File: src/rtl/qbus_tty_pkg.sv
// Shared definitions for the qbus_tty console: register offsets, CSR bit
// positions and the bus / UART state encodings.
package qbus_tty_pkg;
    localparam logic [2:0] OFF_RCSR = 3'd0;
    localparam logic [2:0] OFF_RBUF = 3'd2;
    localparam logic [2:0] OFF_XCSR = 3'd4;
    localparam logic [2:0] OFF_XBUF = 3'd6;

    localparam int CSR_DONE = 7;
    localparam int CSR_IE   = 6;
    localparam int CSR_ERR  = 15;

    typedef enum logic [1:0] {BUS_IDLE, BUS_RD, BUS_WR, BUS_VEC} bus_state_e;
    typedef enum logic [1:0] {U_IDLE, U_START, U_DATA, U_STOP} uart_state_e;

    function automatic logic [15:0] csr_word(input logic flag, input logic ie);
        logic [15:0] w;
        w           = '0;
        w[CSR_DONE] = flag;
        w[CSR_IE]   = ie;
        return w;
    endfunction
endpackage

File: src/rtl/qbus_tty_uart.sv
// 8N1 transmitter and receiver with independent baud counters.
// RX re-checks the start bit half a bit after the falling edge.
module qbus_tty_uart
    import qbus_tty_pkg::*;
#(
    parameter int BAUD_DIV = 434
) (
    input  logic       clk,
    input  logic       rst_n,
    input  logic       tx_load,
    input  logic [7:0] tx_data,
    output logic       tx_busy,
    output logic       txd,
    input  logic       rxd,
    output logic       rx_strobe,
    output logic [7:0] rx_data
);
    localparam int CW = $clog2(BAUD_DIV);
    localparam logic [CW-1:0] LAST = CW'(BAUD_DIV - 1);
    localparam logic [CW-1:0] MID  = CW'(BAUD_DIV / 2 - 1);

    uart_state_e   tx_st_q, tx_st_d, rx_st_q, rx_st_d;
    logic [CW-1:0] tx_cnt_q, tx_cnt_d, rx_cnt_q, rx_cnt_d;
    logic [2:0]    tx_bit_q, tx_bit_d, rx_bit_q, rx_bit_d;
    logic [7:0]    tx_sh_q, tx_sh_d, rx_sh_q, rx_sh_d, rx_dat_q, rx_dat_d;
    logic          txd_q, txd_d, rx_stb_q, rx_stb_d;
    logic          rx_meta_q, rx_s_q, rx_prev_q;

    always_comb begin
        tx_st_d  = tx_st_q;
        tx_cnt_d = (tx_cnt_q == LAST) ? '0 : tx_cnt_q + 1'b1;
        tx_bit_d = tx_bit_q;
        tx_sh_d  = tx_sh_q;
        txd_d    = txd_q;
        case (tx_st_q)
            U_IDLE: begin
                tx_cnt_d = '0;
                if (tx_load) begin
                    tx_st_d = U_START;
                    tx_sh_d = tx_data;
                    txd_d   = 1'b0;
                end
            end
            U_START: if (tx_cnt_q == LAST) begin
                tx_st_d  = U_DATA;
                tx_bit_d = '0;
                txd_d    = tx_sh_q[0];
                tx_sh_d  = tx_sh_q >> 1;
            end
            U_DATA: if (tx_cnt_q == LAST) begin
                if (tx_bit_q == 3'd7) begin
                    tx_st_d = U_STOP;
                    txd_d   = 1'b1;
                end else begin
                    txd_d    = tx_sh_q[0];
                    tx_sh_d  = tx_sh_q >> 1;
                    tx_bit_d = tx_bit_q + 1'b1;
                end
            end
            default: if (tx_cnt_q == LAST) tx_st_d = U_IDLE;
        endcase
    end

    always_comb begin
        rx_st_d  = rx_st_q;
        rx_cnt_d = (rx_cnt_q == LAST) ? '0 : rx_cnt_q + 1'b1;
        rx_bit_d = rx_bit_q;
        rx_sh_d  = rx_sh_q;
        rx_dat_d = rx_dat_q;
        rx_stb_d = 1'b0;
        case (rx_st_q)
            U_IDLE: begin
                rx_cnt_d = '0;
                if (rx_prev_q && !rx_s_q) rx_st_d = U_START;
            end
            U_START: if (rx_cnt_q == MID) begin
                rx_cnt_d = '0;
                rx_bit_d = '0;
                rx_st_d  = rx_s_q ? U_IDLE : U_DATA;
            end
            U_DATA: if (rx_cnt_q == LAST) begin
                rx_sh_d  = {rx_s_q, rx_sh_q[7:1]};
                rx_bit_d = rx_bit_q + 1'b1;
                if (rx_bit_q == 3'd7) rx_st_d = U_STOP;
            end
            default: if (rx_cnt_q == LAST) begin
                rx_st_d = U_IDLE;
                // A low stop bit is a framing error: drop the character.
                if (rx_s_q) begin
                    rx_stb_d = 1'b1;
                    rx_dat_d = rx_sh_q;
                end
            end
        endcase
    end

    always_ff @(posedge clk or negedge rst_n) begin
        if (!rst_n) begin
            tx_st_q   <= U_IDLE;
            tx_cnt_q  <= '0;
            tx_bit_q  <= '0;
            tx_sh_q   <= '0;
            txd_q     <= 1'b1;
            rx_st_q   <= U_IDLE;
            rx_cnt_q  <= '0;
            rx_bit_q  <= '0;
            rx_sh_q   <= '0;
            rx_dat_q  <= '0;
            rx_stb_q  <= 1'b0;
            rx_meta_q <= 1'b1;
            rx_s_q    <= 1'b1;
            rx_prev_q <= 1'b1;
        end else begin
            tx_st_q   <= tx_st_d;
            tx_cnt_q  <= tx_cnt_d;
            tx_bit_q  <= tx_bit_d;
            tx_sh_q   <= tx_sh_d;
            txd_q     <= txd_d;
            rx_st_q   <= rx_st_d;
            rx_cnt_q  <= rx_cnt_d;
            rx_bit_q  <= rx_bit_d;
            rx_sh_q   <= rx_sh_d;
            rx_dat_q  <= rx_dat_d;
            rx_stb_q  <= rx_stb_d;
            rx_meta_q <= rxd;
            rx_s_q    <= rx_meta_q;
            rx_prev_q <= rx_s_q;
        end
    end

    assign tx_busy   = (tx_st_q != U_IDLE);
    assign txd       = txd_q;
    assign rx_strobe = rx_stb_q;
    assign rx_data   = rx_dat_q;
endmodule

File: src/rtl/qbus_tty.sv
// DL11-style console slave on the inverted QBUS: RCSR/RBUF/XCSR/XBUF, vectored
// interrupts with daisy chain. Define QBUS_TTY_LOOP_EN to loop txd into the receiver.
module qbus_tty
    import qbus_tty_pkg::*;
#(
    parameter int          BAUD_DIV  = 434,
    parameter logic [15:0] BASE_ADDR = 16'o177560,
    parameter logic [15:0] RX_VECTOR = 16'o000060,
    parameter logic [15:0] TX_VECTOR = 16'o000064
) (
    input  logic        pin_clk,
    input  logic        pin_init_n,
    input  logic        sync_n,
    input  logic        din_n,
    input  logic        dout_n,
    input  logic        wtbt_n,
    input  logic        iako_n,
    input  logic [15:0] ad_in_n,
    output logic [15:0] ad_out_n,
    output logic        ad_oe,
    output logic        rply_n,
    output logic        virq_n,
    output logic        iako_out_n,
    input  logic        rxd,
    output logic        txd
);
    logic [1:0]  sync_ff_q, din_ff_q, dout_ff_q, iako_ff_q;
    logic        sync_s, din_s, dout_s, iako_s, addr_vld, sel, req_any;
    logic        sync_prev_q, byte_q;
    logic [15:0] addr_q, out_q, out_d, rd_word;
    logic [2:0]  reg_off;
    bus_state_e  state_q, state_d;
    logic        rply_q, rply_d, iako_out_q, iako_out_d;
    logic        rx_ie_q, rx_ie_d, tx_ie_q, tx_ie_d, tx_rdy_q, tx_rdy_d;
    logic        rx_done_q, rx_done_d, rx_err_q, rx_err_d;
    logic        rx_req_q, rx_req_d, tx_req_q, tx_req_d, rx_lvl_q, tx_lvl_q;
    logic [7:0]  rbuf_q, rbuf_d, uart_rx_data;
    logic        tx_load, tx_busy, uart_rxd, uart_rx_strobe;

    assign sync_s   = sync_ff_q[1];
    assign din_s    = din_ff_q[1];
    assign dout_s   = dout_ff_q[1];
    assign iako_s   = iako_ff_q[1];
    assign addr_vld = sync_s && sync_prev_q;
    assign sel      = (addr_q[15:3] == BASE_ADDR[15:3]);
    assign reg_off  = {addr_q[2:1], 1'b0};
    assign req_any  = rx_req_q || tx_req_q;

    always_comb begin
        case (reg_off)
            OFF_RCSR: rd_word = csr_word(rx_done_q, rx_ie_q);
            OFF_RBUF: rd_word = {rx_err_q, 7'b0, rbuf_q};
            OFF_XCSR: rd_word = csr_word(tx_rdy_q, tx_ie_q);
            default:  rd_word = '0;
        endcase
    end

    always_comb begin
        state_d   = state_q;
        out_d     = out_q;
        rx_ie_d   = rx_ie_q;
        tx_ie_d   = tx_ie_q;
        rx_done_d = rx_done_q;
        rx_err_d  = rx_err_q;
        rbuf_d    = rbuf_q;
        tx_load   = 1'b0;
        rx_req_d  = rx_req_q || (rx_done_q && rx_ie_q && !rx_lvl_q);
        tx_req_d  = tx_req_q || (tx_rdy_q && tx_ie_q && !tx_lvl_q);
        case (state_q)
            BUS_IDLE: begin
                if (addr_vld && sel && din_s) begin
                    state_d = BUS_RD;
                    out_d   = rd_word;
                    if (reg_off == OFF_RBUF) begin
                        rx_done_d = 1'b0;
                        rx_err_d  = 1'b0;
                    end
                end else if (addr_vld && sel && dout_s) begin
                    state_d = BUS_WR;
                    if (!(byte_q && addr_q[0])) begin
                        case (reg_off)
                            OFF_RCSR: rx_ie_d = ~ad_in_n[CSR_IE];
                            OFF_XCSR: tx_ie_d = ~ad_in_n[CSR_IE];
                            OFF_XBUF: tx_load = tx_rdy_q;
                            default:  ;
                        endcase
                    end
                end else if (iako_s && din_s && req_any) begin
                    state_d = BUS_VEC;
                    if (rx_req_q) begin
                        out_d    = RX_VECTOR;
                        rx_req_d = 1'b0;
                    end else begin
                        out_d    = TX_VECTOR;
                        tx_req_d = 1'b0;
                    end
                end
            end
            BUS_RD:  if (!din_s || !sync_s) state_d = BUS_IDLE;
            BUS_WR:  if (!dout_s || !sync_s) state_d = BUS_IDLE;
            // IAK cycles run without SYNC, so only DIN ends them.
            default: if (!din_s) state_d = BUS_IDLE;
        endcase
        // A completing character beats a simultaneous RBUF read.
        if (uart_rx_strobe) begin
            rx_err_d  = rx_err_d || rx_done_d;
            rx_done_d = 1'b1;
            rbuf_d    = uart_rx_data;
        end
        tx_rdy_d = tx_load ? 1'b0 : (tx_rdy_q || !tx_busy);
        if (!rx_ie_q) rx_req_d = 1'b0;
        if (!tx_ie_q) tx_req_d = 1'b0;
        rply_d     = !(state_q != BUS_IDLE && state_d != BUS_IDLE);
        iako_out_d = !(iako_s && !req_any && state_q != BUS_VEC && state_d != BUS_VEC);
    end

    always_ff @(posedge pin_clk or negedge pin_init_n) begin
        if (!pin_init_n) begin
            sync_ff_q   <= '0;
            din_ff_q    <= '0;
            dout_ff_q   <= '0;
            iako_ff_q   <= '0;
            sync_prev_q <= 1'b0;
            addr_q      <= '0;
            byte_q      <= 1'b0;
            state_q     <= BUS_IDLE;
            out_q       <= '0;
            rply_q      <= 1'b1;
            iako_out_q  <= 1'b1;
            rx_ie_q     <= 1'b0;
            tx_ie_q     <= 1'b0;
            tx_rdy_q    <= 1'b1;
            rx_done_q   <= 1'b0;
            rx_err_q    <= 1'b0;
            rbuf_q      <= '0;
            rx_req_q    <= 1'b0;
            tx_req_q    <= 1'b0;
            rx_lvl_q    <= 1'b0;
            tx_lvl_q    <= 1'b0;
        end else begin
            sync_ff_q   <= {sync_ff_q[0], ~sync_n};
            din_ff_q    <= {din_ff_q[0], ~din_n};
            dout_ff_q   <= {dout_ff_q[0], ~dout_n};
            iako_ff_q   <= {iako_ff_q[0], ~iako_n};
            sync_prev_q <= sync_s;
            if (sync_s && !sync_prev_q) begin
                addr_q <= ~ad_in_n;
                byte_q <= ~wtbt_n;
            end
            state_q     <= state_d;
            out_q       <= out_d;
            rply_q      <= rply_d;
            iako_out_q  <= iako_out_d;
            rx_ie_q     <= rx_ie_d;
            tx_ie_q     <= tx_ie_d;
            tx_rdy_q    <= tx_rdy_d;
            rx_done_q   <= rx_done_d;
            rx_err_q    <= rx_err_d;
            rbuf_q      <= rbuf_d;
            rx_req_q    <= rx_req_d;
            tx_req_q    <= tx_req_d;
            rx_lvl_q    <= rx_done_q && rx_ie_q;
            tx_lvl_q    <= tx_rdy_q && tx_ie_q;
        end
    end

`ifdef QBUS_TTY_LOOP_EN
    assign uart_rxd = txd;
`else
    assign uart_rxd = rxd;
`endif

    qbus_tty_uart #(.BAUD_DIV(BAUD_DIV)) u_uart (
        .clk       (pin_clk),
        .rst_n     (pin_init_n),
        .tx_load   (tx_load),
        .tx_data   (~ad_in_n[7:0]),
        .tx_busy   (tx_busy),
        .txd       (txd),
        .rxd       (uart_rxd),
        .rx_strobe (uart_rx_strobe),
        .rx_data   (uart_rx_data)
    );

    assign ad_oe      = (state_q == BUS_RD) || (state_q == BUS_VEC);
    assign ad_out_n   = ad_oe ? ~out_q : 16'hFFFF;
    assign rply_n     = rply_q;
    assign virq_n     = !req_any;
    assign iako_out_n = iako_out_q;
endmodule

File: config.mk
export PLATFORM = ihp-sg13g2
export DESIGN_NAME = qbus_tty
export DESIGN_NICKNAME = d
export VERILOG_FILES = /design/src/rtl/qbus_tty_pkg.sv /design/src/rtl/qbus_tty_uart.sv /design/src/rtl/qbus_tty.sv
export SDC_FILE = /design/constraint.sdc
export NUM_CORES = 1
export LEC_CHECK = 0
export BUFFER_PORTS_ARGS = -buffer_cell sg13g2_buf_2
export CAP_MARGIN = 20
export CORE_ASPECT_RATIO = 1.25
export CORE_MARGIN = 17
export CORE_UTILIZATION = 25
export CTS_CLUSTER_DIAMETER = 200
export CTS_CLUSTER_SIZE = 5
export DETAILED_ROUTE_END_ITERATION = 12
export HOLD_SLACK_MARGIN = 0.02
export RECOVER_POWER = 25
export SKIP_CTS_REPAIR_TIMING = 1
export SYNTH_ARGS = -nofsm -noshare
export SYNTH_HDL_FRONTEND = slang
export SYNTH_SLANG_ARGS = --single-unit
File: constraint.sdc
create_clock -name pin_clk -period 2.19 [get_ports pin_clk]
set_clock_uncertainty 0.15 [all_clocks]
set_input_delay 0.3285 -clock pin_clk [delete_from_list [all_inputs] [get_ports pin_clk]]
set_output_delay 0.3285 -clock pin_clk [all_outputs]
set_load 0.01 [all_outputs]
==> results of run 1 <==
## state kept, by name, summed over array words and instances (netlist names), 3 cells and up
signal,flops
addr_q,16
out_q,9
rbuf_q,8
u_uart.tx_sh_q,8
u_uart.rx_bit_q,3
u_uart.tx_cnt_q,9
u_uart.tx_bit_q,3
u_uart.rx_sh_q,8
u_uart.rx_cnt_q,9
u_uart.rx_data,8
## report_power, final
group	switching [mW]	internal (mW)
Combinational	0.122	0.107
Clock	0.831	2.18
Sequential	0.0547	2.91
Total	1.01	5.19
## worst paths after layout
kind / start / end / slack [ns] / depth (start not counted)
worst max-delay path: addr_q[10] / rx_done_q / 0.62 / 6
worst min-delay path: u_uart.rx_meta_q / u_uart.rx_s_q / 0.04 / 0
worst max register to register: addr_q[10] / rx_done_q / 0.62 / 6
worst min register to register: u_uart.rx_meta_q / u_uart.rx_s_q / 0.04 / 0
max in group asynchronous: pin_init_n / u_uart.rx_cnt_q[2] / 1.17 / 4
min in group asynchronous: pin_init_n / u_uart.rx_data[2] / 0.11 / 1
## logic make-up after synthesis
kind of cell,Yosys count,synth area share
and+or+nand+nor,176,0.169
DFF,113,0.601
buffers and inverters,64,0.0526
xor gates and xnor gates,19,0.0300
muxes,36,0.0710
other,1,0.000789
AOI/OAI and AO/OA,72,0.0751
## synthesized netlist by cell type, drive strengths merged, types with 6 or more instances
cell type	n
nor2	35
and2	8
mux2	36
or2	9
a22oi	8
nor2b	6
buf	33
nor4	6
nor3	8
inv	31
a21oi	14
nand2b	10
o21ai	45
nand4	11
nand3	13
nand2	56
xor2	10
dfrbpq	113
xnor2	9
## area by class of cell
type                       count  share of cell area
clock inverter                15             0.00710
tie                            7             0.00442
clock buffer                  49               0.131
inverter                      31              0.0147
sequential                   113               0.481
multi-input combinational    303               0.276
timing repair buffer          99              0.0854
## through the flow
| stage | cells | util | worst slack (ns) | power [mW] |
|---|---|---|---|---|
| 6_report | 617 | 0.318 | 0.623 | 6.20 |
| 5_1_grt | 617 | 0.318 | 0.485 | 6.38 |
| 4_1_cts | 595 | 0.308 | 0.609 | 6.21 |
| 3_5_place_dp | 531 | 0.264 | 0.667 | 3.19 |
| 3_3_place_gp | 531 | 0.264 | 0.729 | 3.18 |
| 2_1_floorplan | 487 | - | 0.867 | 3.10 |
## routing by layer
metal	part of all wire	up-vias	wire (microns)	track usage
Metal2	0.56	1602	8460	0.109
Metal1	-	1968	-	-
Metal4	0.031	0	470	0.00172
Metal5	0	-	0	0
Metal3	0.41	61	6180	0.0595
==> results.json, run 1 <==
{
  "layout-drive-gt1-share": 0.147,
  "rsz0062_at_grt": "no",
  "clockBufferDepth": 3,
  "drc": 0,
  "n_tap_cell": 0,
  "drt_iter0_drc": 197,
  "startpoint_type": "flip-flop",
  "routedWlPerCell_microns": 24.5,
  "port_buffers": 37,
  "worst_slew_pin_slew_ns": 0.293,
  "cp_max_fo": 7,
  "run_status": "finished, violations left",
  "netlist_area_sq_um": 9200,
  "fin_crit_ns": 1.57,
  "ys_seq_elements": 113,
  "p_per_area_nw_per_um2": 539,
  "first_pass_iters": 4,
  "synth_ff_type": "dfrbpq_1",
  "finalNetCount": 628,
  "grt_pass1_vias": 3761,
  "period_share": 0.716,
  "crit_chain": "nand4_1, nor3_1, and2_1, buf_1, nand3_1, a21o_1",
  "grt_usage": 0.0412,
  "clockRootBuffer": "buf_8",
  "drv_slew": 0,
  "ant_nets": 0,
  "grt_max_degree": 17,
  "avgSynthCellArea_sq_um": 19.1,
  "layout_commonest_cell": "dfrbpq_1",
  "area.growth.synth_to_final_pct": 24.9,
  "insertion_delay_ns": 0.36,
  "yosys.area.top_type": "dfrbpq_1",
  "cts_htree_levels": 5,
  "postLayoutCellArea_sq_um": 11500,
  "grt_pass1_wl_microns": 24100,
  "crit_path_end_kind": "flip-flop",
  "syn_inst": 481,
  "cp.required_ns": 2.28,
  "routabilityCongestion": 0.469,
  "cp_top_family": "simple AND/OR/NAND/NOR gates",
  "fp.dieH_microns": 249,
  "grt-ovfl-total": 0,
  "multiInputGateArea_sq_um": 3180,
  "path_class": "reg2reg",
  "setup_viol": 0,
  "ys_types": 35,
  "hold_viol": 0,
  "final.setup.tns_ns": 0,
  "place_area_sq_um": 9560,
  "max_slew_margin": 0.883,
  "critical_path_buf_inv_count": 1,
  "yosys-top-cells-area": "dfrbpq_1 (60%), mux2_1 (7.1%), o21ai_1 (4.4%)",
  "seq_area_sq_um": 5540,
  "violations": "max-fanout violations",
  "io_pins": 45,
  "ys_seq_area_frac": 0.601,
  "path_clk_slew_ns": 0.02,
  "slowest_delay_ns": 0.27,
  "maxCapViolCount": 0,
  "drt-vias-per-instance": 5.88,
  "core.rowCount": 56,
  "critPathSlowestCell": "nor3_1",
  "antenna_found_initial": 0,
  "vias": 3631,
  "fin_hold_ws_ns": 0.0413,
  "mostFrequentLayoutCells": "dfrbpq_1 (113), nand2_1 (55), inv_1 (46), o21ai_1 (45), buf_1 (42)",
  "hp-class": "reg2reg",
  "antenna_cells": 0,
  "arrival_ns": 1.66,
  "initial_core_util": 0.254,
  "synth_top_area_share": 0.601,
  "die-area_sq_um": 51100,
  "totalWireLength_microns": 15100,
  "die_w_microns": 206,
  "cts_tree": "built",
  "drv_fanout": 1,
  "fillers": 2338,
  "ir_drop_v": 0.00559,
  "ys_warn_count": 1,
  "cts_sinks": 113,
  "core_sq_um": 36200,
  "cts_buffers": 49,
  "hpwl_microns": 11200,
  "leakagePower_nw": 1620,
  "max_clock_freq_mhz": 638
}
(Power assumes the default switching activity.)
==> run 2: changes to the inputs <==
- clock period: 2.19 -> 1.4 ns (I/O delays scaled with it)
==> run 2 against run 1 <==
Compared with the run above: the flow still finishes with violations (max-fanout violations); final cell count is 4.7% higher; critical path depth fell by 1; final area up 2.8%.
==> results.json, run 2 (synthesis results as in run 1) <==
{
  "run_status": "finished, violations left",
  "violations": "max-fanout violations",
  "max_clock_freq_mhz": 751,
  "power_frac_seq": 0.473,
  "grt_pass1_wl_microns": 24600,
  "cts_tree": "built",
  "antenna_cells": 0,
  "mostFrequentLayoutCells": "dfrbpq_1 (111), buf_1 (57), nand2_1 (55), inv_1 (46), o21ai_1 (45)",
  "path_clk_slew_ns": 0.02,
  "use_metal2": 0.113,
  "hold_viol": 0,
  "post-place-ws_ns": 0.0346,
  "p_per_area_nw_per_um2": 824,
  "antenna_found_initial": 0,
  "startpoint_type": "flip-flop",
  "first_pass_iters": 4,
  "routabilityCongestion": 0.473,
  "metal4WireLength_microns": 201,
  "cp_max_fo": 8,
  "grt_pass1_vias": 3893,
  "clockBufferDepth": 3,
  "die-area_sq_um": 51100,
  "core.rowCount": 56,
  "initial_core_util": 0.254,
  "n_tap_cell": 0,
  "rsz0062_at_grt": "yes",
  "setup_viol": 0,
  "drt_iter0_drc": 133,
  "critPathSlowestCell": "a21o_2",
  "share_comb_of_total_power": 0.044,
  "hpwl_microns": 11500,
  "arrival_ns": 1.43,
  "wl_metal2_microns": 8940,
  "regMostFlops": "addr_q",
  "fin_hold_ws_ns": 0.0338,
  "port_buffers": 37,
  "hp-start": "iako_ff_q[0]",
  "fillers": 2348,
  "clockRootBuffer": "buf_8",
  "fp.dieH_microns": 249,
  "grt_util_metal3": 0.0603,
  "drc": 0,
  "drv_slew": 0,
  "max_slew_margin": 0.899,
  "leakagePower_nw": 1600,
  "totalWireLength_microns": 15300,
  "cp_top_family": "simple AND/OR/NAND/NOR gates",
  "p_sw_mw": 1.58,
  "p_int_mw": 8.15,
  "r2r_start": "addr_q[7]",
  "core_sq_um": 36200,
  "grt-ovfl-total": 0,
  "postLayoutCellArea_sq_um": 11800,
  "critPathLaunch": "addr_q[7]",
  "slowest_delay_ns": 0.25,
  "grt_usage": 0.0419,
  "fin_ws_ns": 0.0684,
  "path_class": "reg2reg",
  "ant_nets": 0,
  "layout_commonest_cell": "dfrbpq_1",
  "area.growth.synth_to_final_pct": 28.4,
  "largest_register_ffs": 16,
  "grt_max_degree": 17,
  "busiest_layer": "Metal2",
  "worst_slew_pin_slew_ns": 0.253,
  "vias": 3715,
  "drt-vias-per-instance": 5.75,
  "switching_share": 0.163,
  "hp-class": "reg2reg",
  "layout-drive-gt1-share": 0.170,
  "routedWlPerCell_microns": 23.7,
  "drv_fanout": 1,
  "globalRoutemetal4Util": 0,
  "crit_chain": "nand2b_1, or2_1, nor4_2, a21o_2, mux2_1",
  "crit_path_end_kind": "flip-flop",
  "period_share": 0.951,
  "ir_drop_v": 0.0855,
  "clock_power_share": 0.483,
  "fin_crit_ns": 1.33,
  "critical_path_buf_inv_count": 0,
  "dr_wl_metal3_microns": 6190,
  "place_area_sq_um": 9830,
  "io_pins": 45,
  "cts_htree_levels": 5,
  "cts_buffers": 49,
  "cp.required_ns": 1.50,
  "finalNetCount": 657,
  "cts_sinks": 113,
  "die_w_microns": 206,
  "final.setup.tns_ns": 0,
  "insertion_delay_ns": 0.37,
  "maxCapViolCount": 0
}
run 2: cell types whose count changed in the layout (fill, tap and decap cells not counted), sizes merged:
| cell | change |
|---|---|
| buf | +28 |
| dlygate4sd3 | +1 |
run 2: worst paths after layout:
check | cells past startpoint | slack (ns) | to
setup reg to reg | 5 | 0.07 | u_uart.tx_sh_q[2]
max in group asynchronous | 4 | 0.18 | u_uart.tx_bit_q[2]
hold reg to reg | 0 | 0.03 | iako_ff_q[1]
setup / recovery | 5 | 0.07 | u_uart.tx_sh_q[2]
hold / removal | 0 | 0.03 | iako_ff_q[1]
min in group asynchronous | 2 | 0.44 | u_uart.rx_data[3]
run 2: through the flow:
stage / cells / utilization / total power, mW
2_1_floorplan: 487 / - / 4.85
3_3_place_gp: 557 / 0.272 / 5.02
3_5_place_dp: 557 / 0.272 / 5.02
4_1_cts: 621 / 0.316 / 9.75
5_1_grt: 646 / 0.327 / 10.0
6_report: 646 / 0.327 / 9.74
run 2: power groups by stage:
stage,Clock (mW),Sequential (mW),Combinational (mW)
floorplan,0,4.63,0.219
finish,4.71,4.60,0.428
global route,4.93,4.61,0.479
global placement,0,4.63,0.386
detailed placement,0,4.63,0.390
CTS,4.76,4.60,0.392
run 2: layout make-up:
cell class,count,area (sq um),area share
Multi-Input combinational cell,303,3210,0.271
Sequential cell,113,5540,0.469
Inverter,31,169,0.0143
Clock buffer,49,1500,0.127
Clock inverter,15,81.6,0.00691
Tie cell,7,50.8,0.00430
Timing Repair Buffer,128,1270,0.107
run 2: worst register-to-register path, stage by stage (launching register included):
cell      delay, ns
dfrbpq_1       0.17
nand2b_1       0.12
or2_1          0.14
nor4_2         0.20
a21o_2         0.25
mux2_1         0.19
run 2: metal layers:
layer   part of all wire  up-vias
Metal1                 -     2024
Metal2              0.58     1660
Metal3              0.40       31
Metal4             0.013        0
Metal5                 0        -
==> run 3: changes to the inputs <==
- CORE_UTILIZATION: 25 -> 40
==> run 3 against run 2 <==
Compared with the run above: the flow still finishes with violations (max-fanout violations); setup slack worse by 0.033 ns; largest cell class unchanged; utilization is 20 points higher; register-to-register slack worse by 0.03 ns; sequential cell count unchanged; maximum frequency is 2.4% lower; count of clock-buffer cells in the layout unchanged; non-clock buffer count down 2.
==> results.json, run 3 (synthesis results as in run 1) <==
{
  "insertion_delay_ns": 0.37,
  "die-area_sq_um": 34500,
  "largest_register_ffs": 16,
  "layout_commonest_cell": "dfrbpq_1",
  "fin_ws_ns": 0.0356,
  "fin_cells": 644,
  "dp.cells": 555,
  "ant_nets": 0,
  "max_clock_freq_mhz": 733,
  "path_clk_slew_ns": 0.02,
  "cpMostUsedCell": "buf_2",
  "initial_core_util": 0.409,
  "startpoint_type": "flip-flop",
  "drt_iter0_drc": 230,
  "arrival_ns": 1.47,
  "violations": "max-fanout violations",
  "drv_slew": 0,
  "cts_sinks": 113,
  "fp.dieH_microns": 204,
  "postLayoutCellArea_sq_um": 11800,
  "cp.required_ns": 1.50,
  "area.growth.synth_to_final_pct": 28.4,
  "n_tap_cell": 0,
  "vias": 3746,
  "core_sq_um": 22500,
  "cp_max_fo": 7,
  "routedWlPerCell_microns": 23.4,
  "port_buffers": 37,
  "first_pass_iters": 4,
  "drt-vias-per-instance": 5.82,
  "max_slew_margin": 0.909,
  "hpwl_microns": 11200,
  "run_status": "finished, violations left",
  "p_per_area_nw_per_um2": 823,
  "grt-ovfl-total": 0,
  "layout-drive-gt1-share": 0.182,
  "drc": 0,
  "hp-class": "reg2reg",
  "clockRootBuffer": "buf_8",
  "io_pins": 45,
  "die_w_microns": 170,
  "drv_fanout": 1,
  "critical_path_buf_inv_count": 3,
  "place_area_sq_um": 9790,
  "cp_top_family": "simple AND/OR/NAND/NOR gates",
  "clockBufferDepth": 3,
  "totalWireLength_microns": 15100,
  "ir_drop_v": 0.0191,
  "grt_usage": 0.0607,
  "post-place-ws_ns": -0.00204,
  "cts_buffers": 49,
  "power.total_mw": 9.73,
  "grt_pass1_wl_microns": 24200,
  "grt_pass1_vias": 3773,
  "period_share": 0.975,
  "crit_chain": "nand4_1, buf_2, nor3_2, buf_2, and2_2, buf_4, nand3_1, a21o_1",
  "wl_metal2_microns": 8800,
  "regMostFlops": "addr_q",
  "antenna_cells": 0,
  "mostFrequentLayoutCells": "dfrbpq_1 (112), nand2_1 (54), buf_1 (50), buf_2 (49), inv_1 (46)",
  "crit_path_end_kind": "flip-flop",
  "fin_crit_ns": 1.36,
  "critPathSlowestCell": "dfrbpq_1",
  "worst_slew_pin_slew_ns": 0.227,
  "antenna_found_initial": 0,
  "setup_viol": 0,
  "utilization": 0.525,
  "path_class": "reg2reg",
  "dr_wl_metal3_microns": 5970,
  "finalNetCount": 655,
  "metal4WireLength_microns": 317,
  "grt_max_degree": 17,
  "maxCapViolCount": 0,
  "cts_htree_levels": 5,
  "leakagePower_nw": 761,
  "hold_viol": 0,
  "slowest_delay_ns": 0.18,
  "core.rowCount": 44,
  "cts_tree": "built",
  "routabilityCongestion": 0.514
}
run 3: path summary, 6_finish.rpt:
kind                                  start                 to  slack, ns  cells after the start
min in group asynchronous        pin_init_n   u_uart.rx_prev_q       0.39                      2
worst min register to register  din_ff_q[0]        din_ff_q[1]       0.05                      0
worst max register to register   addr_q[12]          rx_done_q       0.04                      8
max in group asynchronous        pin_init_n  u_uart.tx_sh_q[2]       0.17                      4
worst min-delay path            din_ff_q[0]        din_ff_q[1]       0.05                      0
worst max-delay path             addr_q[12]          rx_done_q       0.04                      8
run 3: per-stage QoR:
stage	hold slack [ns]	setup TNS (ns)
2_1_floorplan	0.0336	0
3_3_place_gp	0.0348	0
3_5_place_dp	0.0370	-0.00204
4_1_cts	-0.223	-0.877
5_1_grt	0.0499	-0.0500
6_report	0.0451	0
run 3: per-layer routing:
metal | share of wire | vias up | GRT usage
Metal1 | - | 2018 | -
Metal2 | 0.58 | 1659 | 0.163
Metal3 | 0.40 | 67 | 0.0877
Metal4 | 0.021 | 2 | 0
Metal5 | 0.000066 | - | 0
run 3: final cells by class:
type                       count  area [sq um]
timing repair buffer         126          1260
clock inverter                15          81.6
clock buffer                  49          1500
sequential                   113          5540
inverter                      31           169
multi-input combinational    303          3220
fill                        1200         10700
tie                            7          50.8
run 3: power breakdown:
group	switching (mW)	total [mW]	internal, mW
clock network	1.29	4.70	3.41
logic	0.222	0.415	0.193
registers	0.0646	4.61	4.55
total	1.58	9.73	8.15
